--- config.mk ---
export PLATFORM = ihp-sg13g2
export DESIGN_NAME = uart_tx_mapped
export DESIGN_NICKNAME = d
export VERILOG_FILES = /design/src/rtl/uart_tx_mapped.sv
export SDC_FILE = /design/constraint.sdc
export NUM_CORES = 1
export LEC_CHECK = 0
export ABC_AREA = 1
export BUFFER_PORTS_ARGS = -buffer_cell sg13g2_buf_2
export CORE_MARGIN = 20
export CORE_UTILIZATION = 38
export DETAILED_ROUTE_END_ITERATION = 8
export GPL_TIMING_DRIVEN = 0
export PLACE_DENSITY_LB_ADDON = 0.3
export SYNTH_ARGS = -nofsm -noshare
export SYNTH_HDL_FRONTEND = slang
export SYNTH_SLANG_ARGS = --single-unit
--- constraint.sdc ---
create_clock -name clock -period 3.6 [get_ports clock]
set_input_delay 0 -clock clock [delete_from_list [all_inputs] [get_ports clock]]
set_output_delay 0 -clock clock [all_outputs]
set_load 0.1 [all_outputs]
--- src/rtl/uart_tx_mapped.sv ---
// rtl/uart_tx_mapped.sv - memory-mapped 8N1 UART transmitter with TX FIFO and level interrupt
module uart_tx_mapped #(
    parameter int CLKS_PER_BIT = 16,
    parameter int FIFO_DEPTH   = 4
) (
    input  logic       clock,
    input  logic       reset,
    input  logic       cs,
    input  logic       rd,
    input  logic       wr,
    input  logic [2:0] addr,
    input  logic [7:0] in_data,
    output logic [7:0] out_data,
    output logic       tx_out,
    output logic       irq,
    output logic [2:0] irq_id
);

    localparam int          PTR_W   = (FIFO_DEPTH > 2) ? $clog2(FIFO_DEPTH) : 1;
    localparam logic [15:0] DIV_RST = 16'(CLKS_PER_BIT - 1);
    localparam logic [PTR_W:0] DEPTH_C = (PTR_W + 1)'(FIFO_DEPTH);

    typedef enum logic [1:0] {S_IDLE, S_START, S_DATA, S_STOP} state_t;

    logic             wr_prev, rd_prev;
    logic [1:0]       ctrl;
    logic [15:0]      divisor;
    logic             overflow;
    logic [7:0]       mem [FIFO_DEPTH];
    logic [PTR_W-1:0] wr_ptr, rd_ptr;
    logic [PTR_W:0]   count;

    state_t           state;
    logic [7:0]       shift;
    logic [2:0]       bit_idx;
    logic [15:0]      bit_div;
    logic [15:0]      timer;

    logic wr_evt, rd_evt, rd_active;
    logic empty, full, busy, bit_done;
    logic push_req, push_ok, pop;
    logic [7:0] rdata;

    assign wr_evt    = ~cs & ~wr & wr_prev;
    assign rd_evt    = ~cs & ~rd & rd_prev;
    assign rd_active = ~cs & ~rd;
    assign empty     = (count == '0);
    assign full      = (count == DEPTH_C);
    assign busy      = (state != S_IDLE);
    assign bit_done  = (timer == bit_div);

    // A pop happens at the IDLE decision or at the end of a stop bit, so frames can run back-to-back.
    assign pop      = ctrl[0] & ~empty & ((state == S_IDLE) | ((state == S_STOP) & bit_done));
    assign push_req = wr_evt & (addr == 3'd0);
    assign push_ok  = push_req & (~full | pop);

    always_comb begin
        rdata = 8'h00;
        case (addr)
            3'd1:    rdata = {4'b0000, overflow, busy, full, empty};
            3'd2:    rdata = {6'b000000, ctrl};
            3'd3:    rdata = divisor[7:0];
            3'd4:    rdata = divisor[15:8];
            default: rdata = 8'h00;
        endcase
    end

    always_ff @(posedge clock or posedge reset) begin
        if (reset) begin
            wr_prev  <= 1'b1;
            rd_prev  <= 1'b1;
            ctrl     <= 2'b00;
            divisor  <= DIV_RST;
            out_data <= 8'h00;
        end else begin
            wr_prev <= wr;
            rd_prev <= rd;
            if (rd_active)
                out_data <= rdata;
            if (wr_evt) begin
                case (addr)
                    3'd2:    ctrl <= in_data[1:0];
                    3'd3:    divisor[7:0] <= in_data;
                    3'd4:    divisor[15:8] <= in_data;
                    default: ;
                endcase
            end
        end
    end

    always_ff @(posedge clock) begin
        if (push_ok)
            mem[wr_ptr] <= in_data;
    end

    always_ff @(posedge clock or posedge reset) begin
        if (reset) begin
            wr_ptr   <= '0;
            rd_ptr   <= '0;
            count    <= '0;
            overflow <= 1'b0;
        end else begin
            if (push_ok)
                wr_ptr <= wr_ptr + 1'b1;
            if (pop)
                rd_ptr <= rd_ptr + 1'b1;
            case ({push_ok, pop})
                2'b10:   count <= count + 1'b1;
                2'b01:   count <= count - 1'b1;
                default: ;
            endcase
            if (push_req & full & ~pop)
                overflow <= 1'b1;
            else if (rd_evt & (addr == 3'd1))
                overflow <= 1'b0;
        end
    end

    // tx_out is driven from the state transitions so the line changes on the same edge as the state.
    always_ff @(posedge clock or posedge reset) begin
        if (reset) begin
            state   <= S_IDLE;
            shift   <= 8'h00;
            bit_idx <= 3'd0;
            bit_div <= 16'd0;
            timer   <= 16'd0;
            tx_out  <= 1'b1;
        end else begin
            case (state)
                S_IDLE: begin
                    tx_out <= 1'b1;
                    if (pop) begin
                        shift   <= mem[rd_ptr];
                        bit_div <= divisor;
                        timer   <= 16'd0;
                        tx_out  <= 1'b0;
                        state   <= S_START;
                    end
                end
                S_START: begin
                    if (bit_done) begin
                        timer   <= 16'd0;
                        bit_idx <= 3'd0;
                        tx_out  <= shift[0];
                        state   <= S_DATA;
                    end else begin
                        timer <= timer + 16'd1;
                    end
                end
                S_DATA: begin
                    if (bit_done) begin
                        timer <= 16'd0;
                        if (bit_idx == 3'd7) begin
                            tx_out <= 1'b1;
                            state  <= S_STOP;
                        end else begin
                            shift   <= {1'b0, shift[7:1]};
                            bit_idx <= bit_idx + 3'd1;
                            tx_out  <= shift[1];
                        end
                    end else begin
                        timer <= timer + 16'd1;
                    end
                end
                S_STOP: begin
                    if (bit_done) begin
                        timer <= 16'd0;
                        if (pop) begin
                            shift   <= mem[rd_ptr];
                            bit_div <= divisor;
                            tx_out  <= 1'b0;
                            state   <= S_START;
                        end else begin
                            tx_out <= 1'b1;
                            state  <= S_IDLE;
                        end
                    end else begin
                        timer <= timer + 16'd1;
                    end
                end
                default: begin
                    tx_out <= 1'b1;
                    state  <= S_IDLE;
                end
            endcase
        end
    end

    always_ff @(posedge clock or posedge reset) begin
        if (reset) begin
            irq    <= 1'b0;
            irq_id <= 3'd0;
        end else begin
            irq <= ctrl[1] & (overflow | (empty & ~busy));
            if (ctrl[1] & overflow)
                irq_id <= 3'd2;
            else if (ctrl[1] & empty & ~busy)
                irq_id <= 3'd1;
            else
                irq_id <= 3'd0;
        end
    end

endmodule

==> impl_metrics.py, run 1 <==
metrics = {
    "route": {
        "wl_per_cell_um": 25.46,
        "dr_total_vias": 4413,
        "wl_metal2_um": 10530,
        "drc": 0,
        "drt-total-wl_um": 19370,
        "postRouteAntennaNets": 0,
        "drt-initial-drc-count": 174,
        "routed_via_density": 5.799,
        "wl_metal4_um": 475,
        "drt-pass1-iter-count": 4,
        "wl_metal3_um": 8325,
    },
    "pwr": {
        "power_leakage_uw": 0.9023,
        "vdd_drop_max_uv": 9554,
        "power_density_nw_per_um2": 399.5,
        "p_comb_share_pct": 16.4,
        "switchingPower_uw": 1169,
        "swShare_pct": 23.51,
        "p_clk_share_pct": 37.0,
        "power_frac_seq_pct": 46.6,
        "power.internal_uw": 3801,
    },
    "placed_design": {
        "dpl.cell_count": 686,
        "placed_cell_area_um2": 10630,
        "place_congestion": 0.4854,
        "portBuffers": 27,
        "place_hpwl_um": 14500,
    },
    "sta": {
        "worst_pin_slew_ns": 0.2700,
        "fmax_ghz": 0.5667,
        "rsz0062_at_grt": "false",
        "final_max_slew_viol_count": 0,
        "drv_fanout": 1,
        "post-route-min-period_ns": 1.765,
        "timing.final.setup_violations": 0,
        "finalClockSkew_ns": 0.005350,
        "relSlewSlack_pct": 89.23,
        "setup_tns_ns": 0,
        "finalCritPeriodShare_pct": 49.02,
        "final-hold-violation-count": 0,
    },
    "finish": {
        "mostFrequentLayoutCells": "dfrbpq_1, nand2_1, o21ai_1",
        "fin_util_pct": 48.59,
        "area_growth_pct": 25.38,
        "diodes": 0,
        "n_fill_cell": 1481,
        "nNetsFinal": 768,
        "final_cell_area_um2": 12440,
        "layout-drive-gt1-share_pct": 13.67,
        "final_common_cell": "dfrbpq_1",
        "fin_cells": 761,
    },
    "clock_tree": {
        "cts_max_level": 5,
        "path_clk_slew_ns": 0.02,
        "cts.sinks": 117,
        "root_buffer": "buf_8",
        "cts_buffer_depth": 3,
        "cts_tree": "built",
        "cts_setup_buffers": 0,
        "clock_latency_ns": 0.36,
        "cts_made_buffers": 49,
    },
    "status": {
        "violations": "fanout limit",
        "outcome": "finished with violations",
    },
    "critical_path": {
        "crit_path_max_fanout": 8,
        "crit_family": "simple AND/OR/NAND/NOR gates",
        "crit_slowest_cell": "dfrbpq_1",
        "cp_common_cell": "nand2_2",
        "cp.required_ns": 3.84,
        "cp-start-kind": "register",
        "cpPeakStageDelay_ns": 0.22,
        "path_cells": "xor2_1 -> nor2_1 -> nand2_1 -> nor2_2 -> nand2_2 -> nand2_2 -> nand2_2 -> buf_8 -> nand2b_2 -> nand2_2 -> nor2_2 -> buf_8 -> buf_1 -> nand2_2 -> nand2_1 -> nand2_1",
        "end_kind": "register",
        "path_class": "reg -> reg",
        "arrival_ns": 2.01,
        "worst-path-buf-inv": 3,
    },
    "yosys": {
        "syn_area_um2": 9923,
        "ys_ff_latch": 117,
        "postSynthCellCount": 595,
        "ys_warn_count": 1,
        "synth.avg_cell_area_um2": 16.68,
        "ys_seq_area_share_pct": 57.76,
        "synth_cell_type_count": 28,
    },
    "floorplan": {
        "die_h_um": 201.6,
        "die_w_um": 201.6,
        "row_count": 42,
        "io_pins": 29,
        "die-area_um2": 40640,
        "initial_core_util_pct": 38.75,
        "n_tap_cell": 0,
        "core_um2": 25600,
    },
    "global_route": {
        "grt.total_usage_pct": 6.659,
        "grt_pass1_wl_um": 30700,
        "gr-total-overflow": 0,
        "first_global_vias": 4606,
        "grt_max_degree": 17,
        "grt_antenna_before_repair": 0,
    },
    "job": {
        "maxCapViolations": 0,
    },
    "worst_hold_path": {
        "hold_class": "in -> async",
    },
}
synth_stat cells:
| cell type | n | area share (%) |
|---|---|---|
| dfrbpq_1 | 117 | 58 |
| nand2_1 | 103 | 7.5 |
| o21ai_1 | 84 | 7.7 |
| inv_1 | 70 | 3.8 |
| nor2_1 | 43 | 3.1 |
| a21oi_1 | 32 | 2.9 |
| nand3_1 | 27 | 2.5 |
| xor2_1 | 20 | 2.9 |
| nor3_1 | 15 | 1.4 |
| buf_1 | 12 | 0.88 |
| mux2_1 | 12 | 2.2 |
| a22oi_1 | 8 | 0.87 |
| nand2_2 | 6 | 0.66 |
| nor2_2 | 6 | 0.66 |
| buf_2 | 5 | 0.46 |
| xnor2_1 | 5 | 0.73 |
| buf_4 | 4 | 0.59 |
| nand2b_1 | 4 | 0.37 |
| nor2b_1 | 4 | 0.37 |
| nor3_2 | 4 | 0.66 |
| a221oi_1 | 3 | 0.44 |
| nand4_1 | 3 | 0.33 |
| and3_1 | 2 | 0.26 |
| buf_8 | 2 | 0.48 |
| a21o_1 | 1 | 0.13 |
| nand2b_2 | 1 | 0.15 |
| tiehi | 1 | 0.073 |
| tielo | 1 | 0.073 |
repair_timing:
| action | in CTS | in global routing |
|---|---|---|
| gates resized for setup | 0 | 0 |
| endpoints found under the hold margin | 58 | 0 |
| hold buffers | 15 | 0 |
| setup endpoints to repair | 0 | 0 |
cell families after synthesis:
kind of cell / share of synthesized area [%]
AO/OA/AOI/OAI: 12.05
XOR/XNOR: 3.657
buffers and inverters: 6.235
flip-flops: 57.76
multiplexers: 2.194
other: 0.1463
AND/OR/NAND/NOR: 17.96
metrics by stage:
stage | hold slack [ns] | worst slack (ns) | power, µW
finish | 0.007820 | 1.835 | 4970
global route | 0.04001 | 1.609 | 5174
floorplan | 0.05084 | 1.921 | 2881
global placement | 0.1165 | 1.298 | 3082
CTS | 0.02477 | 1.798 | 4992
detailed placement | 0.1192 | 1.805 | 3134
path summary, 6_finish.rpt:
kind / startpoint / to / slack (ns) / depth (start not counted)
worst max-delay path: timer[7] / mem[3][7] / 1.84 / 16
worst min-delay path: reset / timer[9] / 0.008 / 3
worst max register to register: timer[7] / mem[3][7] / 1.84 / 16
worst min register to register: mem[0][1] / mem[0][1] / 0.29 / 2
max in group asynchronous: reset / out_data[4] / 2.84 / 6
min in group clock: wr / wr_prev / 0.13 / 3
tightest hold or removal path: cells and delay by family:
kind | cells | cell delay (ns)
buffers and inverters | 3 | 0.25
registers in the layout (all words and copies together), names as in the netlist:
| register | cells |
|---|---|
| mem | 32 |
| bit_div | 16 |
| divisor | 16 |
| timer | 16 |
| out_data | 8 |
| shift | 8 |
| bit_idx | 3 |
| count | 3 |
| ctrl | 2 |
| irq_id | 2 |
| rd_ptr | 2 |
| state | 2 |
| wr_ptr | 2 |
| irq | 1 |
| overflow | 1 |
| rd_prev | 1 |
| tx_out | 1 |
| wr_prev | 1 |
final cells by class:
class,instances,area [µm²],share of cell area (%)
flip-flops and latches,117,5732,46.07
multi-input cells,383,3558,28.60
clock buffers,49,1504,12.09
repair buffers,75,729.4,5.863
inverters,70,381.0,3.063
tie cells,33,239.5,1.925
plain buffers,23,237.7,1.910
clock inverters,11,59.88,0.4813
routing by layer:
metal / global-route usage (%) / share of wire [%]
Metal2: 16.45 / 54
Metal3: 10.78 / 43
Metal4: 0 / 2.5
Metal5: 0 / 0.21
power groups by stage:
stage / registers (µW) / logic [µW] / clock network (µW)
floorplan: 2330 / 556 / 0
global placement: 2330 / 751 / 0
detailed placement: 2330 / 805 / 0
CTS: 2320 / 819 / 1850
global route: 2340 / 909 / 1920
finish: 2320 / 816 / 1840
No activity file was read; power rests on OpenSTA's default activity.
==> run 2: changes to the inputs <==
ABC_AREA = 0   (was 1)
clock period = 1.8 ns   (was 3.6 ns; I/O delays follow)
==> run 2 against run 1 <==
  * Highest routed layer unchanged
  * Setup slack lost 1.7 ns
  * First-iteration DRC count down 18%
  * Wire length decreased by 8.8%
  * Sequential power rose by 100%
  * Clock power grew 99%
  * The run still ends with fanout limit unresolved
  * Register-to-register slack worse by 1.7 ns
  * Sequential share of layout area is 0.62 points lower
  * Via count shrank 11%
  * Synthesized area grew 2.1%
==> impl_metrics.py, run 2 <==
metrics = {
    "floorplan": {
        "initial_core_util_pct": 39.23,
        "io_pins": 29,
        "die_w_um": 203.3,
        "die-area_um2": 41340,
        "die_h_um": 203.3,
        "n_tap_cell": 0,
        "core_um2": 25830,
        "row_count": 42,
    },
    "critical_path": {
        "endpoint": "bit_div[11]",
        "ff2ff_path_depth": 10,
        "worstSetupStartpoint": "timer[7]",
        "rr_startpoint": "timer[7]",
        "cp.required_ns": 2.04,
        "path_class": "reg -> reg",
        "reg2reg_slack_ns": 0.13,
        "crit_path_max_fanout": 8,
        "end_kind": "register",
        "arrival_ns": 1.91,
        "worst_r2r_endpoint": "bit_div[11]",
        "cp-start-kind": "register",
    },
    "finish": {
        "area_growth_pct": 24.42,
        "layout-drive-gt1-share_pct": 17.21,
        "final_cell_area_um2": 12610,
        "final_common_cell": "dfrbpq_1",
        "max_flop_register": "mem",
        "mostFrequentLayoutCells": "dfrbpq_1, mux2_1, nor2_1",
        "diodes": 0,
        "largest_register_ff_count": 32,
        "nNetsFinal": 652,
        "fin_cells": 645,
    },
    "route": {
        "drt-total-wl_um": 17680,
        "drt-initial-drc-count": 142,
        "wl_metal2_um": 9285,
        "dr_total_vias": 3913,
        "drt-pass1-iter-count": 4,
        "drc": 0,
        "wl_per_cell_um": 27.41,
        "wl_metal3_um": 8072,
        "postRouteAntennaNets": 0,
        "routed_via_density": 6.067,
        "dr.max_layer_used": "Metal5",
        "wl_metal4_um": 307,
    },
    "clock_tree": {
        "cts_buffer_depth": 3,
        "cts_max_level": 5,
        "clock_latency_ns": 0.37,
        "cts.sinks": 117,
        "root_buffer": "buf_8",
        "cts_tree": "built",
        "path_clk_slew_ns": 0.02,
        "cts_made_buffers": 49,
    },
    "sta": {
        "drv_fanout": 1,
        "fmax_ghz": 0.5977,
        "final-hold-violation-count": 0,
        "post-route-min-period_ns": 1.673,
        "relSlewSlack_pct": 83.38,
        "setup_tns_ns": 0,
        "final_max_slew_viol_count": 0,
        "timing.final.setup_violations": 0,
        "hold-worst-slack_ns": 0.008369,
        "finalClockSkew_ns": 0.006337,
        "worst_pin_slew_ns": 0.4167,
        "rsz0062_at_grt": "false",
        "finalCritPeriodShare_pct": 92.94,
    },
    "yosys": {
        "synth_top_cells_by_count": "dfrbpq_1, mux2_1, nor2_1, xor2_1",
        "syn_area_um2": 10140,
        "yosys.cell_count.top_type": "dfrbpq_1",
        "ys_seq_area_share_pct": 56.55,
        "ys_top_cells_by_area": "dfrbpq_1, mux2_1, xor2_1",
        "yosysTopAreaCellShare_pct": 56.55,
        "postSynthCellCount": 487,
        "synth_cell_type_count": 34,
        "synth.avg_cell_area_um2": 20.81,
        "yosysTopAreaCell": "dfrbpq_1",
        "ys_warn_count": 1,
        "synth-main-ff-cell": "dfrbpq_1",
        "ys_ff_latch": 117,
    },
    "placed_design": {
        "dpl.cell_count": 571,
        "placed_cell_area_um2": 10790,
        "place_congestion": 0.5008,
        "portBuffers": 24,
        "place_hpwl_um": 12820,
    },
    "status": {
        "outcome": "finished with violations",
        "violations": "fanout limit",
    },
    "global_route": {
        "gr-total-overflow": 0,
        "grt_antenna_before_repair": 0,
        "grt.total_usage_pct": 5.794,
        "first_global_vias": 4141,
        "grt_pass1_wl_um": 27580,
        "grt_max_degree": 17,
    },
    "pwr": {
        "power_density_nw_per_um2": 805.0,
        "vdd_drop_max_uv": 16670,
        "power_leakage_uw": 0.9229,
    },
    "job": {
        "maxCapViolations": 0,
    },
    "worst_hold_path": {
        "hold_class": "in -> async",
    },
}
run 2: layout make-up:
type                    count  area [µm²]
fillers                  1428       13220
flip-flops and latches    117        5732
multi-input cells         315        3945
clock buffers              49        1504
repair buffers             67       653.2
plain buffers              33       366.5
tie cells                  33       239.5
inverters                  20       110.7
clock inverters            11       59.88
run 2: layer usage:
| layer | up-vias | global-route usage, % |
|---|---|---|
| Metal1 | 2050 | - |
| Metal2 | 1800 | 14.12 |
| Metal3 | 59 | 9.543 |
| Metal4 | 4 | 0 |
| Metal5 | - | 0 |
run 2: repair_timing:
action	4_1_cts	5_1_grt
setup buffers	1	0
setup endpoints to repair	13	13
gates resized for setup	2	4
hold buffers	13	0
hold endpoints to repair	58	0
pin swaps	1	2
run 2: cell families after synthesis:
kind of cell	share of synthesized area, %
AND/OR/NAND/NOR	12.39
buffers and inverters	4.708
AO/OA/AOI/OAI	6.262
multiplexers	14.64
other	0.1432
XOR/XNOR	5.299
flip-flops	56.55
run 2: worst min-delay path by stage:
stage           from        end  slack (ns)
2_1_floorplan     rd    rd_prev        0.05
3_3_place_gp      rd    rd_prev        0.12
3_5_place_dp      rd    rd_prev        0.12
4_1_cts        reset  wr_ptr[0]       0.009
5_1_grt        reset  wr_ptr[0]        0.03
6_report       reset  wr_ptr[0]       0.008
run 2: per-stage QoR:
stage | utilization [%] | total power (µW) | setup WS (ns)
finish | 48.81 | 10150 | 0.1270
global route | 48.81 | 10540 | 0.007473
CTS | 48.71 | 10170 | 0.01596
detailed placement | 41.76 | 6458 | -0.08326
global placement | 40.95 | 6379 | -0.5136
floorplan | - | 6027 | 0.1208
run 2: power breakdown:
group          switching (µW)  internal (µW)
clock                    1020           2650
sequential                261           4400
combinational             932            894
total                    2210           7940
run 2: critical path: stages, from the launching register on:
cell	delay (ns)
dfrbpq_1	0.21
xor2_1	0.12
nor4_2	0.17
and4_1	0.23
buf_8	0.09
buf_2	0.12
o21ai_1	0.09
buf_4	0.12
buf_8	0.09
buf_2	0.14
mux2_1	0.17
==> run 3: changes to the inputs <==
CORE_ASPECT_RATIO = 1.2   (was default)
clock period = 2 ns   (was 1.8 ns; I/O delays follow)
==> run 3 against run 2 <==
  * The run still ends with fanout limit unresolved
  * Clock skew up 0.017 ns
  * Non-clock buffer count decreased by 3
  * Final cell count shrank 0.47%
  * Cell area decreased by 0.46%
  * Critical path depth unchanged
  * Clock power decreased by 10%
  * Flip-flop and latch count stayed put
  * Register-to-register slack about the same
  * Fmax is 10% lower
  * Worst hold slack gained 0.020 ns
  * First-iteration DRC count is 40% higher
  * Largest cell class unchanged
==> impl_metrics.py, run 3 (same netlist as run 2, synthesis figures left out) <==
metrics = {
    "pwr": {
        "vdd_drop_max_uv": 14830,
        "power_density_nw_per_um2": 726.7,
        "power_uw": 9121,
        "power_leakage_uw": 0.9238,
    },
    "sta": {
        "relSlewSlack_pct": 83.83,
        "final_max_slew_viol_count": 0,
        "timing.final.setup_violations": 0,
        "post-route-min-period_ns": 1.869,
        "finalClockSkew_ns": 0.02365,
        "rsz0062_at_grt": "false",
        "finalCritPeriodShare_pct": 93.45,
        "drv_fanout": 1,
        "worst_pin_slew_ns": 0.4054,
        "final-hold-violation-count": 0,
        "fmax_ghz": 0.5351,
    },
    "clock_tree": {
        "path_clk_slew_ns": 0.02,
        "cts_made_buffers": 49,
        "clock_latency_ns": 0.37,
        "cts.sinks": 117,
        "cts_max_level": 5,
        "cts_setup_buffers": 0,
        "root_buffer": "buf_8",
        "cts_buffer_depth": 3,
        "cts_tree": "built",
    },
    "critical_path": {
        "cpPeakStageDelay_ns": 0.27,
        "ff2ff_path_depth": 10,
        "path_class": "reg -> reg",
        "crit_slowest_cell": "and4_1",
        "worst-path-buf-inv": 5,
        "crit_path_max_fanout": 8,
        "arrival_ns": 2.12,
        "end_kind": "register",
        "crit_cells": 10,
        "crit_family": "buffers and inverters",
        "cp-start-kind": "register",
        "path_cells": "xor2_1 -> nor4_1 -> and4_1 -> buf_8 -> buf_1 -> o21ai_1 -> buf_4 -> buf_8 -> buf_1 -> mux2_1",
        "cp.required_ns": 2.25,
    },
    "floorplan": {
        "die-area_um2": 41390,
        "io_pins": 29,
        "row_count": 46,
        "initial_core_util_pct": 39.17,
        "die_h_um": 218.9,
        "core_um2": 25870,
        "n_tap_cell": 0,
        "die_w_um": 189.1,
    },
    "route": {
        "postRouteAntennaNets": 0,
        "drt-total-wl_um": 17830,
        "wl_metal3_um": 7555,
        "drt-initial-drc-count": 199,
        "routed_via_density": 6.025,
        "wl_per_cell_um": 27.77,
        "dr_total_vias": 3868,
        "wl_metal4_um": 190,
        "wl_metal2_um": 10080,
        "drc": 0,
        "drt-pass1-iter-count": 4,
    },
    "finish": {
        "multi_input_area_um2": 3923,
        "final_cell_area_um2": 12550,
        "largest_register_ff_count": 32,
        "fin_util_pct": 48.51,
        "final_common_cell": "dfrbpq_1",
        "n_fill_cell": 1453,
        "max_flop_register": "mem",
        "seqCellArea_um2": 5732,
        "nNetsFinal": 649,
        "area_growth_pct": 23.85,
        "mostFrequentLayoutCells": "dfrbpq_1, mux2_1, nor2_1",
        "layout-drive-gt1-share_pct": 16.51,
        "diodes": 0,
    },
    "placed_design": {
        "place_hpwl_um": 13270,
        "placed_cell_area_um2": 10780,
        "place_congestion": 0.4858,
        "portBuffers": 24,
    },
    "global_route": {
        "grt_max_degree": 17,
        "grt_antenna_before_repair": 0,
        "grt_pass1_wl_um": 28530,
        "gr-total-overflow": 0,
        "grt.total_usage_pct": 6.018,
        "first_global_vias": 4126,
    },
    "status": {
        "violations": "fanout limit",
        "outcome": "finished with violations",
    },
    "job": {
        "maxCapViolations": 0,
    },
    "worst_hold_path": {
        "hold_class": "in -> async",
    },
}
## run 3: changes by cell type in the layout (fill, tap and decap cells not counted), sizes merged
| cell | previous run | this run |
|---|---|---|
| dlygate4sd3 | 13 | 12 |
| buf | 136 | 134 |
## run 3: worst min-delay path: stages
cell and delay, ns:
buf_2 0.06, inv_1 0.07, buf_1 0.15
## run 3: worst paths after layout
check	startpoint	end	slack (ns)
setup / recovery	timer[14]	bit_div[6]	0.13
hold / removal	reset	timer[9]	0.03
setup reg to reg	timer[14]	bit_div[6]	0.13
hold reg to reg	divisor[1]	bit_div[1]	0.29
max in group asynchronous	reset	out_data[0]	1.40
min in group clock	addr[0]	out_data[0]	0.06
## run 3: routing by layer
metal,global-route usage [%],up-vias,share of wire [%]
Metal1,-,2049,-
Metal2,15.87,1773,57
Metal4,0.01078,0,1.1
Metal3,8.991,46,42
Metal5,0,-,0
## run 3: power by group
part	total, µW	switching (µW)	internal [µW]
logic	1630	843	791
clock network	3290	906	2380
registers	4200	239	3960
total	9120	1990	7130
## run 3: final cells by class
cell class | instances | share of cell area, %
flip-flops and latches | 117 | 45.66
multi-input cells | 315 | 31.25
clock buffers | 49 | 11.98
repair buffers | 64 | 4.915
plain buffers | 33 | 2.920
tie cells | 33 | 1.908
inverters | 20 | 0.8818
clock inverters | 11 | 0.4770
## run 3: per-stage QoR
stage               instances  setup slack, ns  TNS [ns]  hold WS [ns]
floorplan                 518           0.3208         0       0.05084
global placement          542          -0.3080    -23.34        0.1175
detailed placement        570          0.09486         0        0.1238
CTS                       642          0.07394         0       0.03529
global route              642          0.02129         0       0.03657
finish                    642           0.1311         0       0.02834
## run 3: what timing repair did
action | in CTS | in global routing
gates resized for setup | 0 | 1
endpoints found under the hold margin | 58 | 0
hold buffers | 12 | 0
setup endpoints to repair | 0 | 10
